--- config.mk ---
export PLATFORM = ihp-sg13g2
export DESIGN_NAME = parking_lane_sequencer
export DESIGN_NICKNAME = d
export VERILOG_FILES = /design/src/rtl/parking_pkg.sv /design/src/rtl/gate_timer.sv /design/src/rtl/parking_lane_sequencer.sv
export SDC_FILE = /design/constraint.sdc
export NUM_CORES = 1
export LEC_CHECK = 0
export BUFFER_PORTS_ARGS = -buffer_cell sg13g2_buf_2
export CAP_MARGIN = 40
export CELL_PAD_IN_SITES_DETAIL_PLACEMENT = 1
export CELL_PAD_IN_SITES_GLOBAL_PLACEMENT = 2
export CORE_MARGIN = 20
export CORE_UTILIZATION = 30
export CTS_CLUSTER_SIZE = 6
export DETAILED_ROUTE_END_ITERATION = 6
export GPL_TIMING_DRIVEN = 0
export PLACE_DENSITY = 0.64
export REMOVE_ABC_BUFFERS = 1
export SLEW_MARGIN = 25
export SYNTH_ARGS = -nofsm -noshare
export SYNTH_HDL_FRONTEND = slang
export SYNTH_SLANG_ARGS = --single-unit
--- constraint.sdc ---
create_clock -name clk -period 1.45 [get_ports clk]
set_input_delay 0.145 -clock clk [delete_from_list [all_inputs] [get_ports clk]]
set_output_delay 0.145 -clock clk [all_outputs]
set_load 0.02 [all_outputs]
--- src/rtl/parking_pkg.sv ---
// Shared types and default constants for the parking lane gate sequencer.
package parking_pkg;

    typedef enum logic [1:0] {
        IDLE       = 2'd0,
        OPEN_ENTER = 2'd1,
        OPEN_EXIT  = 2'd2,
        CLOSE      = 2'd3
    } lane_state_t;

    typedef enum logic {
        ENTER = 1'b0,
        EXIT  = 1'b1
    } side_t;

    localparam int DEF_CAPACITY    = 3;
    localparam int DEF_OPEN_CYCLES = 8;

endpackage

--- src/rtl/gate_timer.sv ---
// 8-bit loadable down-counter; expire flags the last running count (count == 1).
module gate_timer (
    input  logic       clk,
    input  logic       reset,
    input  logic       load,
    input  logic [7:0] load_val,
    input  logic       clear,
    output logic       expire
);

    logic [7:0] count;

    always_ff @(posedge clk or posedge reset) begin
        if (reset) begin
            count <= 8'd0;
        end else if (load) begin
            count <= load_val;
        end else if (clear) begin
            count <= 8'd0;
        end else if (count != 8'd0) begin
            count <= count - 8'd1;
        end
    end

    assign expire = (count == 8'd1);

endmodule

--- src/rtl/parking_lane_sequencer.sv ---
// Shared entry/exit lane gate sequencer with occupancy tracking.
// Build option EXIT_PRIORITY_EN: exit always wins entry/exit ties instead of round-robin.
//
// state      | meaning
// IDLE       | gate closed, sampling eligible requests
// OPEN_ENTER | gate open for an entering car, waiting for pass or timeout
// OPEN_EXIT  | gate open for an exiting car, waiting for pass or timeout
// CLOSE      | gate closing, one cycle, then back to IDLE
module parking_lane_sequencer
    import parking_pkg::*;
#(
    parameter  int CAPACITY    = DEF_CAPACITY,
    parameter  int OPEN_CYCLES = DEF_OPEN_CYCLES,
    localparam int CNT_W       = $clog2(CAPACITY + 1)
) (
    input  logic             clk,
    input  logic             reset,
    input  logic             enter_req,
    input  logic             exit_req,
    input  logic             car_pass,
    output logic             gate_open,
    output logic             grant_enter,
    output logic             grant_exit,
    output logic [CNT_W-1:0] occupancy,
    output logic             full,
    output logic             empty,
    output logic             timeout_err
);

    lane_state_t state, next_state;
    logic        enter_ok, exit_ok;
    logic        timer_load, timer_clear, expire;
    logic        occ_inc, occ_dec, timeout_next;

`ifdef EXIT_PRIORITY_EN
    localparam lane_state_t TIE_STATE = OPEN_EXIT;
`else
    side_t       rr_last;
    lane_state_t tie_state;
    assign tie_state = (rr_last == EXIT) ? OPEN_ENTER : OPEN_EXIT;
`endif

    assign full     = (occupancy == CNT_W'(CAPACITY));
    assign empty    = (occupancy == '0);
    assign enter_ok = enter_req && !full;
    assign exit_ok  = exit_req && !empty;

    gate_timer u_gate_timer (
        .clk      (clk),
        .reset    (reset),
        .load     (timer_load),
        .load_val (8'(OPEN_CYCLES)),
        .clear    (timer_clear),
        .expire   (expire)
    );

    always_comb begin
        next_state   = state;
        timer_load   = 1'b0;
        occ_inc      = 1'b0;
        occ_dec      = 1'b0;
        timeout_next = 1'b0;
        case (state)
            IDLE: begin
                if (enter_ok && exit_ok) begin
`ifdef EXIT_PRIORITY_EN
                    next_state = TIE_STATE;
`else
                    next_state = tie_state;
`endif
                end else if (enter_ok) begin
                    next_state = OPEN_ENTER;
                end else if (exit_ok) begin
                    next_state = OPEN_EXIT;
                end
                timer_load = (next_state != IDLE);
            end
            OPEN_ENTER: begin
                if (car_pass) begin
                    next_state = CLOSE;
                    occ_inc    = 1'b1;
                end else if (expire) begin
                    next_state   = CLOSE;
                    timeout_next = 1'b1;
                end
            end
            OPEN_EXIT: begin
                if (car_pass) begin
                    next_state = CLOSE;
                    occ_dec    = 1'b1;
                end else if (expire) begin
                    next_state   = CLOSE;
                    timeout_next = 1'b1;
                end
            end
            default: next_state = IDLE;
        endcase
        timer_clear = (next_state == CLOSE);
    end

    always_ff @(posedge clk or posedge reset) begin
        if (reset) begin
            state       <= IDLE;
            gate_open   <= 1'b0;
            grant_enter <= 1'b0;
            grant_exit  <= 1'b0;
            timeout_err <= 1'b0;
            occupancy   <= '0;
        end else begin
            state       <= next_state;
            gate_open   <= (next_state == OPEN_ENTER) || (next_state == OPEN_EXIT);
            grant_enter <= (next_state == OPEN_ENTER);
            grant_exit  <= (next_state == OPEN_EXIT);
            timeout_err <= timeout_next;
            // eligibility gating should make these unreachable
            assert (!(occ_inc && full)) else $error("occupancy overflow attempt");
            assert (!(occ_dec && empty)) else $error("occupancy underflow attempt");
            if (occ_inc) begin
                occupancy <= occupancy + CNT_W'(1);
            end else if (occ_dec) begin
                occupancy <= occupancy - CNT_W'(1);
            end
        end
    end

`ifndef EXIT_PRIORITY_EN
    always_ff @(posedge clk or posedge reset) begin
        if (reset) begin
            rr_last <= EXIT;
        end else if (timer_load) begin
            rr_last <= (next_state == OPEN_ENTER) ? ENTER : EXIT;
        end
    end
`endif

endmodule
==> results of run 1 <==
==> Yosys cell counts <==
| cell | instances |
|---|---|
| inv_1 | 6 |
| nand2_1 | 5 |
| o21ai_1 | 9 |
| xor2_1 | 2 |
| buf_8 | 1 |
| nor4_1 | 1 |
| a22oi_1 | 2 |
| dfrbpq_1 | 17 |
| nand2b_1 | 1 |
| or2_1 | 3 |
| and3_1 | 1 |
| a21oi_1 | 7 |
| nor2_1 | 6 |
| mux2_1 | 1 |
| nor3_1 | 11 |
| nor3_2 | 3 |
| and4_1 | 1 |
| nor2b_1 | 5 |
| xnor2_1 | 1 |
| and2_1 | 1 |
| a21oi_2 | 1 |
| inv_2 | 1 |
| a21o_1 | 3 |
| nand3_1 | 2 |
| or3_1 | 1 |
| nor4_2 | 1 |
==> sequential cells by signal, summed over array words and instances (netlist names) <==
name	flops
grant_exit	1
u_gate_timer.count	8
grant_enter	1
timeout_err	1
rr_last	1
gate_open	1
state	2
occupancy	2
==> area by class of cell <==
| class | instances | area (um^2) |
|---|---|---|
| Clock buffer | 5 | 72.6 |
| Clock inverter | 3 | 16.3 |
| Inverter | 7 | 39.9 |
| Fill cell | 362 | 3140 |
| Timing Repair Buffer | 16 | 138 |
| Sequential cell | 17 | 833 |
| Multi-Input combinational cell | 68 | 691 |
==> path summary, 6_finish.rpt <==
path	from	endpoint	slack, ns	depth (start not counted)
worst max-delay path	u_gate_timer.count[3]	state[0]	0.30	5
worst min-delay path	car_pass	timeout_err	0.09	2
worst max register to register	u_gate_timer.count[3]	state[0]	0.30	5
worst min register to register	rr_last	rr_last	0.32	2
max in group asynchronous	reset	u_gate_timer.count[5]	0.63	4
min in group asynchronous	reset	u_gate_timer.count[4]	0.22	2
==> kinds of logic after synthesis <==
kind of cell	Yosys count	synth area share, %
compound gates	22	13.8
buf+inv	8	4.00
flops	17	52.5
simple gates	42	25.8
xor+xnor	3	2.74
mux	1	1.14
==> worst reg2reg max path, stage delays in order (launching register included) <==
cell      delay (ns)
dfrbpq_1        0.22
nor3_2          0.19
nand3_1         0.21
a21oi_2         0.13
buf_1           0.18
or2_1           0.11
==> per-stage QoR <==
step	setup WS (ns)	util, %
3_3_place_gp	0.382	33.9
6_report	0.298	36.3
3_5_place_dp	0.312	34.5
4_1_cts	0.296	36.3
5_1_grt	0.184	36.3
2_1_floorplan	0.495	-
==> metal layers <==
layer,wire length (um),up-vias
Metal5,0,-
Metal4,0,0
Metal3,1390,0
Metal2,1720,343
Metal1,-,384
==> power groups by stage <==
stage | Sequential [mW] | Combinational [mW] | Clock [mW]
finish | 0.955 | 0.617 | 0.253
global route | 0.973 | 0.694 | 0.286
CTS | 0.958 | 0.627 | 0.262
detailed placement | 0.966 | 0.619 | 0
global placement | 0.975 | 0.580 | 0
floorplan | 0.987 | 0.383 | 0
==> metrics.md, run 1 <==
| Metric | Value |
|---|---|
| Dpl cells | 108 |
| DRC viols | 0 |
| Maximum vdd ir drop | around 3.6 mV |
| CTS tree | built |
| Gr usage total | 3.94% |
| Fin crit share | 79.4% |
| Worst Path Max Fanout | 8 |
| Synth Cell Area | 1590 um^2 |
| Min Clock Period, post-route | 1.15 ns |
| Status | finished, final reports clean |
| Setup TNS | 0 ns |
| CP arrival | 1.23 ns |
| Worst relative slew slack | slightly below 90% |
| Clock Power Share | 13.9% |
| Ys Warns | 1 |
| Family with the most delay on the worst path | simple AND/OR/NAND/NOR gates |
| Initial core utilization | 32.2% |
| Initial DRC Count | 20 |
| Row count | 18 |
| Worst skew pair latency | roughly 0.19 ns |
| Cells after Synth | 93 |
| Final hold violation count | 0 |
| Crit path kind | flip-flop to flip-flop |
| Internal Power | 1.24 mW |
| Switch share | between 30% and 40% |
| Seq pwr share | 52.3% |
| Fin. max-slew vios | 0 |
| Grt Metal4 use | 0% |
| Number of global-route vias before repair | 817 |
| Area Growth Syn to Fin | 12.8% |
| H-tree lvl count | 2 |
| Yosys top cell by area | dfrbpq_1 |
| Critical Path RT | 1.53 ns |
| Routed wire per std cell | 26.8 um |
| Hold Crit Class | primary input to flip-flop |
| Slew at the pin closest to its max-slew limit | 0.283 ns |
| F_max | 0.868 GHz |
| Final WL | 3.11 mm |
| Slowest-stage cell, CP | dfrbpq_1 |
| Total number of vias | 727 |
| Post-route cell area | 1790 um^2 |
| CP startpoint kind | flip-flop |
| Leakage | 194 nW |
| Antenna cell count | 0 |
| Most common cell after layout, fill and taps aside | dfrbpq_1 |
| Unique masters post-synth | 26 |
| Port Buf Inserts | 12 |
| TritonCTS Buffers | 5 |
| Routed vias/inst | 6.27 |
| Die Y | 113 um |
| Setup Skew | 0.00571 ns |
| Hold Slack | 0.0878 ns |
| CP cell instances | nor3_2 -> nand3_1 -> a21oi_2 -> buf_1 -> or2_1 |
| Hold-fix buffers, CTS | 0 |
| Max-fanout violation count | 0 |
| Max cap viols | 0 |
| Mapped Avg Cell Area | 17.1 um^2 |
| Most frequent cells in the layout | 17 x dfrbpq_1, 12 x buf_2, 11 x nor3_1 |
| Share of cells above drive strength 1 | 19.8% |
| Initial antenna violation count | 0 |
| RSZ-0062 raised after global routing | false |
| DP Area | between 1500 and 2000 um^2 |
| Post-synth top area share | 52.5% |
| DIE WIDTH | approximately 110 um |
| Die area | about 13000 um^2 |
| Layout Nets | 120 |
| CTS root buf | buf_4 |
| Clock buffer depth | 2 |
| Post-CTS sizing | 0 |
| TritonRoute pass-1 iters | 4 |
| Metal2 global-route usage | 9.83% |
| Crit path capture type | flip-flop |
| Comb pwr share | 33.8% |
| Metal3 usage | around 6.4% |
| Gpl congestion | slightly above 0.5 |
| Well Taps | 0 |
| Largest net degree at the start of global routing | 9 |
| Dominant cells by area after synthesis | dfrbpq_1 52%, nor3_1 6.3%, o21ai_1 5.1%, a21oi_1 4.0%, nor3_2 3.1% |
| Routed Antenna Nets | 0 |
| Reg clk slew, reported paths | 0.04 ns |
| Post-synthesis register bit count | 17 |
| GRT overflow | 0 |
| PD cells | 1020 nW/um^2 |
| I/O pin count | 13 |
| Buf+Inv Stages, Crit Path | 1 |
| Peak per-stage delay on the critical path | 0.22 ns |
| Register area share after synthesis | 52.5% |
| Final setup fails | 0 |
| Power Total | 1.83 mW |
| Grt peak-use layer | Metal2 |
| CTS sink count | 17 |
| First-pass GRT wire length | approximately 5.1 mm |
| Non-Filler Instances | 116 |
| DP HPWL | 2.30 mm |
| CORE AREA | 4930 um^2 |
| Post-CTS Setup Bufs | 0 |
| Psw | 0.585 mW |
Note: power is estimated with default switching activity, not from simulation.
==> inputs of run 2 (changes only) <==
Clock period 1.45 ns to 1.1 ns, I/O delays scaled along.
==> run 2 against run 1 <==
  * Critical path depth did not move
  * Routed wire length rose by 1.4%
  * Clock power rose by 32%
  * Combinational power rose by 43%
  * Sequential share of layout area fell by 1.4 points
  * Fmax rose by 14%
  * Clock skew barely moved
  * Clock-buffer cell count did not move
  * Global-route usage barely moved
  * Core utilization rose by 1.3 points
  * Critical path type unchanged
  * Critical endpoint is now u_gate_timer.count[3]
==> metrics.md, run 2 (synthesis gave the netlist of run 1 again) <==
| Metric | Value |
|---|---|
| Total number of vias | 751 (+3.3%) |
| Fin. max-slew vios | 0 (unchanged) |
| Max-fanout violation count | 0 (unchanged) |
| Initial DRC Count | 10 (-50%) |
| Hold Slack | 0.0536 ns (-0.0342 ns) |
| H-tree lvl count | 2 (unchanged) |
| R2r startpoint | u_gate_timer.count[2] |
| Number of fill cells | 360 (-0.55%) |
| Power Total | 2.48 mW (+36%) |
| CP startpoint kind | flip-flop |
| CTS tree | built |
| Share of cells above drive strength 1 | 21.3% (+1.5 points) |
| Worst reg-to-reg setup slack | 0.09 ns (-0.21 ns) |
| Gpl congestion | 0.514 (unchanged) |
| Antenna cell count | 0 (unchanged) |
| Die Y | 113 um (unchanged) |
| Worst R2R Path Depth | 5 (unchanged) |
| TritonCTS Buffers | 5 (unchanged) |
| CP arrival | 1.09 ns (-0.14 ns) |
| Leakage | 191 nW (-1.5%) |
| Regs by FF count | u_gate_timer.count (8), occupancy (2), state (2) |
| Most flop-heavy register | u_gate_timer.count |
| Worst relative slew slack | 88.9% (+0.13 points) |
| Area Growth Syn to Fin | 16.8% |
| Hold-fix buffers, CTS | 0 (unchanged) |
| Family with the most delay on the worst path | simple AND/OR/NAND/NOR gates |
| DIE WIDTH | 113 um (unchanged) |
| Critical Path RT | 1.17 ns (-0.36 ns) |
| GRT overflow | 0 (unchanged) |
| Setup Skew | 0.00577 ns (+0.0000599 ns) |
| Worst skew pair latency | 0.19 ns (about the same) |
| Routed vias/inst | 6.16 (-1.8%) |
| First-pass GRT wire length | 5.16 mm (+0.29%) |
| Final setup fails | 0 (unchanged) |
| Slowest-stage cell, CP | dfrbpq_1 |
| Well Taps | 0 (unchanged) |
| Final WL | 3.16 mm (+1.4%) |
| Largest net degree at the start of global routing | 9 (unchanged) |
| Initial antenna violation count | 0 (unchanged) |
| Hold Path Origin | car_pass |
| Most common cell after layout, fill and taps aside | dfrbpq_1 |
| Row count | 18 (unchanged) |
| Layout Nets | 126 (+5.0%) |
| CORE AREA | 4930 um^2 (unchanged) |
| DP HPWL | 2.30 mm (unchanged) |
| F_max | 0.986 GHz (+14%) |
| Port Buf Inserts | 12 (unchanged) |
| Worst Hold End | timeout_err |
| Slew at the pin closest to its max-slew limit | 0.279 ns (-0.00329 ns) |
| Number of global-route vias before repair | 827 (+1.2%) |
| Crit path capture type | flip-flop |
| Status | finished, final reports clean |
| Buf+Inv Stages, Crit Path | 1 (unchanged) |
| CP cell instances | nor4_2 -> nand3_1 -> buf_1 -> a21o_1 -> a21o_1 |
| Hold path depth | 2 (unchanged) |
| Hold Crit Class | primary input to flip-flop |
| Most frequent cells in the layout | 15 x dfrbpq_1, 12 x buf_2, 11 x nor3_1 |
| DRC viols | 0 (unchanged) |
| Clock buffer depth | 2 (unchanged) |
| Most used cell along the critical path | a21o_1 |
| Worst Path Max Fanout | 4 (-4) |
| Crit path kind | flip-flop to flip-flop |
| Max reg flops | 8 (unchanged) |
| Maximum vdd ir drop | 5.42 mV (+50%) |
| PD cells | 1340 nW/um^2 (+31%) |
| Initial core utilization | 32.2% (unchanged) |
| CTS root buf | buf_4 |
| Routed Antenna Nets | 0 (unchanged) |
| TritonRoute pass-1 iters | 3 (-1) |
| Die area | 12700 um^2 (unchanged) |
| Max cap viols | 0 (unchanged) |
| FF-to-FF End | u_gate_timer.count[3] |
| I/O pin count | 13 (unchanged) |
| Gr usage total | 3.95% (+0.0083 points) |
| Fin crit share | 92.2% (+13 points) |
| Min Clock Period, post-route | 1.01 ns (-0.138 ns) |
| Reg clk slew, reported paths | 0.04 ns (about the same) |
| Routed wire per std cell | 25.9 um (-3.6%) |
| Final hold violation count | 0 (unchanged) |
| Peak per-stage delay on the critical path | 0.21 ns (about the same) |
| CTS sink count | 17 (unchanged) |
[run 2: changes by cell type in the layout (fill, tap and decap cells not counted), sizes merged]
cell  change
buf       +6
[run 2: worst max path at each step]
| stage | cells after the start | end | start |
|---|---|---|---|
| after floorplan | 4 | grant_enter | occupancy[0] |
| after global placement | 4 | state[0] | u_gate_timer.count[1] |
| after detailed placement | 5 | state[0] | u_gate_timer.count[3] |
| after CTS | 5 | state[0] | u_gate_timer.count[1] |
| after global routing | 5 | u_gate_timer.count[3] | u_gate_timer.count[2] |
| final | 5 | u_gate_timer.count[3] | u_gate_timer.count[2] |
[run 2: final cells by class]
type                       instances  area, um^2  area share (%)
sequential                        17         836            45.1
multi-input combinational         68         691            37.3
timing repair buffer              22         198            10.7
clock buffer                       5        72.6            3.91
inverter                           7        39.9            2.15
clock inverter                     3        16.3           0.881
[run 2: metal layers]
layer	vias to the layer above	share of wire, %	wire, um	GRT usage [%]
Metal1	396	-	-	-
Metal2	355	55	1740	9.87
Metal3	0	45	1410	6.38
Metal4	0	0	0	0
Metal5	-	0	0	0
[run 2: what timing repair did]
| action | CTS | global route |
|---|---|---|
| gates cloned | 0 | 0 |
| pin swaps | 1 | 3 |
| resized for setup | 0 | 5 |
| endpoints found under the hold margin | 0 | 0 |
| endpoints found under the setup margin | 8 | 12 |
| setup buffers | 1 | 5 |
[run 2: stage by stage]
stage / setup WS (ns) / area, um^2 / cells / setup TNS [ns] / util, %
floorplan: 0.145 / 1560 / 92 / 0 / -
global placement: 0.0317 / 1670 / 104 / 0 / 33.9
detailed placement: -0.0382 / 1700 / 108 / -0.159 / 34.5
CTS: 0.00490 / 1800 / 117 / 0 / 36.5
global route: -0.0189 / 1850 / 122 / -0.0189 / 37.6
finish: 0.0862 / 1850 / 122 / 0 / 37.6
[run 2: power breakdown]
group | internal [mW] | switching (mW) | total (mW)
Sequential | 1.13 | 0.133 | 1.26
Clock | 0.175 | 0.159 | 0.334
Combinational | 0.392 | 0.489 | 0.881
Total | 1.70 | 0.782 | 2.48
==> inputs of run 3 (changes only) <==
Settings changed: MAX_ROUTING_LAYER set to Metal4.
==> run 3 against run 2 <==
  * Core utilization did not move
  * Critical path depth did not move
  * Clock power about the same
  * First-iteration DRC count up 50%
  * Final cell count stayed put
  * Clock-buffer cell count stayed put
  * Total power is 0.23% lower
  * Design area unchanged
  * Hold slack improved by 0.0020 ns
  * Non-clock buffer count stayed put
  * Critical endpoint unchanged
==> metrics.md, run 3 (synthesis gave the netlist of run 1 again) <==
| Metric | Value |
|---|---|
| Gr usage total | 5.50% (+1.6 points) |
| Regs by FF count | u_gate_timer.count (8), occupancy (2), state (2) |
| Most common cell after layout, fill and taps aside | dfrbpq_1 |
| DP HPWL | 2.30 mm (unchanged) |
| Post-route cell area | 1850 um^2 (unchanged) |
| Initial antenna violation count | 0 (unchanged) |
| Worst R2R Path Depth | 5 (unchanged) |
| Most flop-heavy register | u_gate_timer.count |
| TritonRoute pass-1 iters | 4 (+1) |
| F_max | 0.993 GHz (+0.65%) |
| First-pass GRT wire length | 5.17 mm (+0.27%) |
| Worst relative slew slack | 89.0% (+0.17 points) |
| Port Buf Inserts | 12 (unchanged) |
| DRC viols | 0 (unchanged) |
| Crit path launch | u_gate_timer.count[2] |
| FF-to-FF End | u_gate_timer.count[3] |
| Routed Antenna Nets | 0 (unchanged) |
| Area Growth Syn to Fin | 16.8% (unchanged) |
| Die area | 12700 um^2 (unchanged) |
| TritonCTS Buffers | 5 (unchanged) |
| Most frequent cells in the layout | 15 x dfrbpq_1, 12 x buf_2, 11 x nor3_1 |
| Number of global-route vias before repair | 834 (+0.85%) |
| Min Clock Period, post-route | 1.01 ns (-0.00656 ns) |
| Gpl congestion | 0.636 (+24%) |
| Max cap viols | 0 (unchanged) |
| Dpl cells | 108 (unchanged) |
| Power Total | 2.47 mW (-0.23%) |
| Fin. max-slew vios | 0 (unchanged) |
| Final worst slack | 0.0928 ns (+0.00656 ns) |
| Clock buffer depth | 2 (unchanged) |
| Die Y | 113 um (unchanged) |
| Routed vias/inst | 6.01 (-2.4%) |
| R2r startpoint | u_gate_timer.count[2] |
| Final WL | 3.14 mm (-0.70%) |
| Reg clk slew, reported paths | 0.04 ns (about the same) |
| Finished Core Util | 37.6% (unchanged) |
| Row count | 18 (unchanged) |
| Setup TNS | 0 ns (unchanged) |
| Worst slack, placed | -0.0382 ns (unchanged) |
| Final setup fails | 0 (unchanged) |
| CTS root buf | buf_4 |
| CORE AREA | 4930 um^2 (unchanged) |
| Routed wire per std cell | 25.7 um (-0.70%) |
| Maximum vdd ir drop | 5.39 mV (-0.39%) |
| GRT overflow | 0 (unchanged) |
| CTS tree | built |
| Largest net degree at the start of global routing | 9 (unchanged) |
| Well Taps | 0 (unchanged) |
| H-tree lvl count | 2 (unchanged) |
| Status | finished, final reports clean |
| Leakage | 191 nW (unchanged) |
| Crit path kind | flip-flop to flip-flop |
| Fin crit share | 91.6% (-0.60 points) |
| Max reg flops | 8 (unchanged) |
| CTS sink count | 17 (unchanged) |
| Setup Skew | 0.00540 ns (-0.000361 ns) |
| Non-Filler Instances | 122 (unchanged) |
| CP arrival | 1.08 ns (about the same) |
| Total number of vias | 733 (-2.4%) |
| Hold Crit Class | primary input to flip-flop |
| CP Capture Point | u_gate_timer.count[3] |
| Worst skew pair latency | 0.19 ns (about the same) |
| Initial core utilization | 32.2% (unchanged) |
| DIE WIDTH | 113 um (unchanged) |
| Final hold violation count | 0 (unchanged) |
| DP Area | 1700 um^2 (unchanged) |
| Antenna cell count | 0 (unchanged) |
| Layout Nets | 126 (unchanged) |
| Max-fanout violation count | 0 (unchanged) |
| Worst Path Max Fanout | 4 (unchanged) |
| Hold Slack | 0.0556 ns (+0.00201 ns) |
| CP startpoint kind | flip-flop |
| Share of cells above drive strength 1 | 21.3% (unchanged) |
| Worst reg-to-reg setup slack | 0.09 ns (about the same) |
| Critical Path RT | 1.17 ns (about the same) |
| Slew at the pin closest to its max-slew limit | 0.275 ns (-0.00421 ns) |
| Crit path capture type | flip-flop |
| PD cells | 1330 nW/um^2 (-0.23%) |
| Initial DRC Count | 15 (+5) |
| I/O pin count | 13 (unchanged) |
run 3: worst min-delay path by stage:
stage	end	slack [ns]	depth (start not counted)	from
2_1_floorplan	timeout_err	0.17	1	car_pass
3_3_place_gp	timeout_err	0.25	2	car_pass
3_5_place_dp	timeout_err	0.25	2	car_pass
4_1_cts	timeout_err	0.05	2	car_pass
5_1_grt	timeout_err	0.05	2	car_pass
6_report	timeout_err	0.06	2	car_pass
run 3: per-layer routing:
layer   vias up  wire length (um)  track usage [%]
Metal5        -                 0                -
Metal4        0                14                0
Metal3        2              1400             6.35
Metal2      336              1720             9.87
Metal1      395                 -                -
run 3: layout make-up:
| cell class | count | area [um^2] |
|---|---|---|
| Fill cell | 360 | 3080 |
| Sequential cell | 17 | 836 |
| Multi-Input combinational cell | 68 | 691 |
| Timing Repair Buffer | 22 | 198 |
| Clock buffer | 5 | 72.6 |
| Inverter | 7 | 39.9 |
| Clock inverter | 3 | 16.3 |
run 3: what timing repair did:
item | in CTS | in global routing
pin swaps | 1 | 3
hold endpoints to repair | 0 | 0
hold buffers | 0 | 0
resized for setup | 0 | 5
setup endpoints to repair | 8 | 12
setup buffers | 1 | 5
run 3: where the power goes:
group          internal (mW)  switching, mW
registers               1.13          0.133
clock network          0.175          0.158
logic                  0.392          0.485
run 3: critical path, cell delays in order (launching register included):
cell and delay (ns):
dfrbpq_1 0.21, nor4_2 0.17, nand3_1 0.13, buf_1 0.10, a21o_1 0.16, a21o_1 0.12
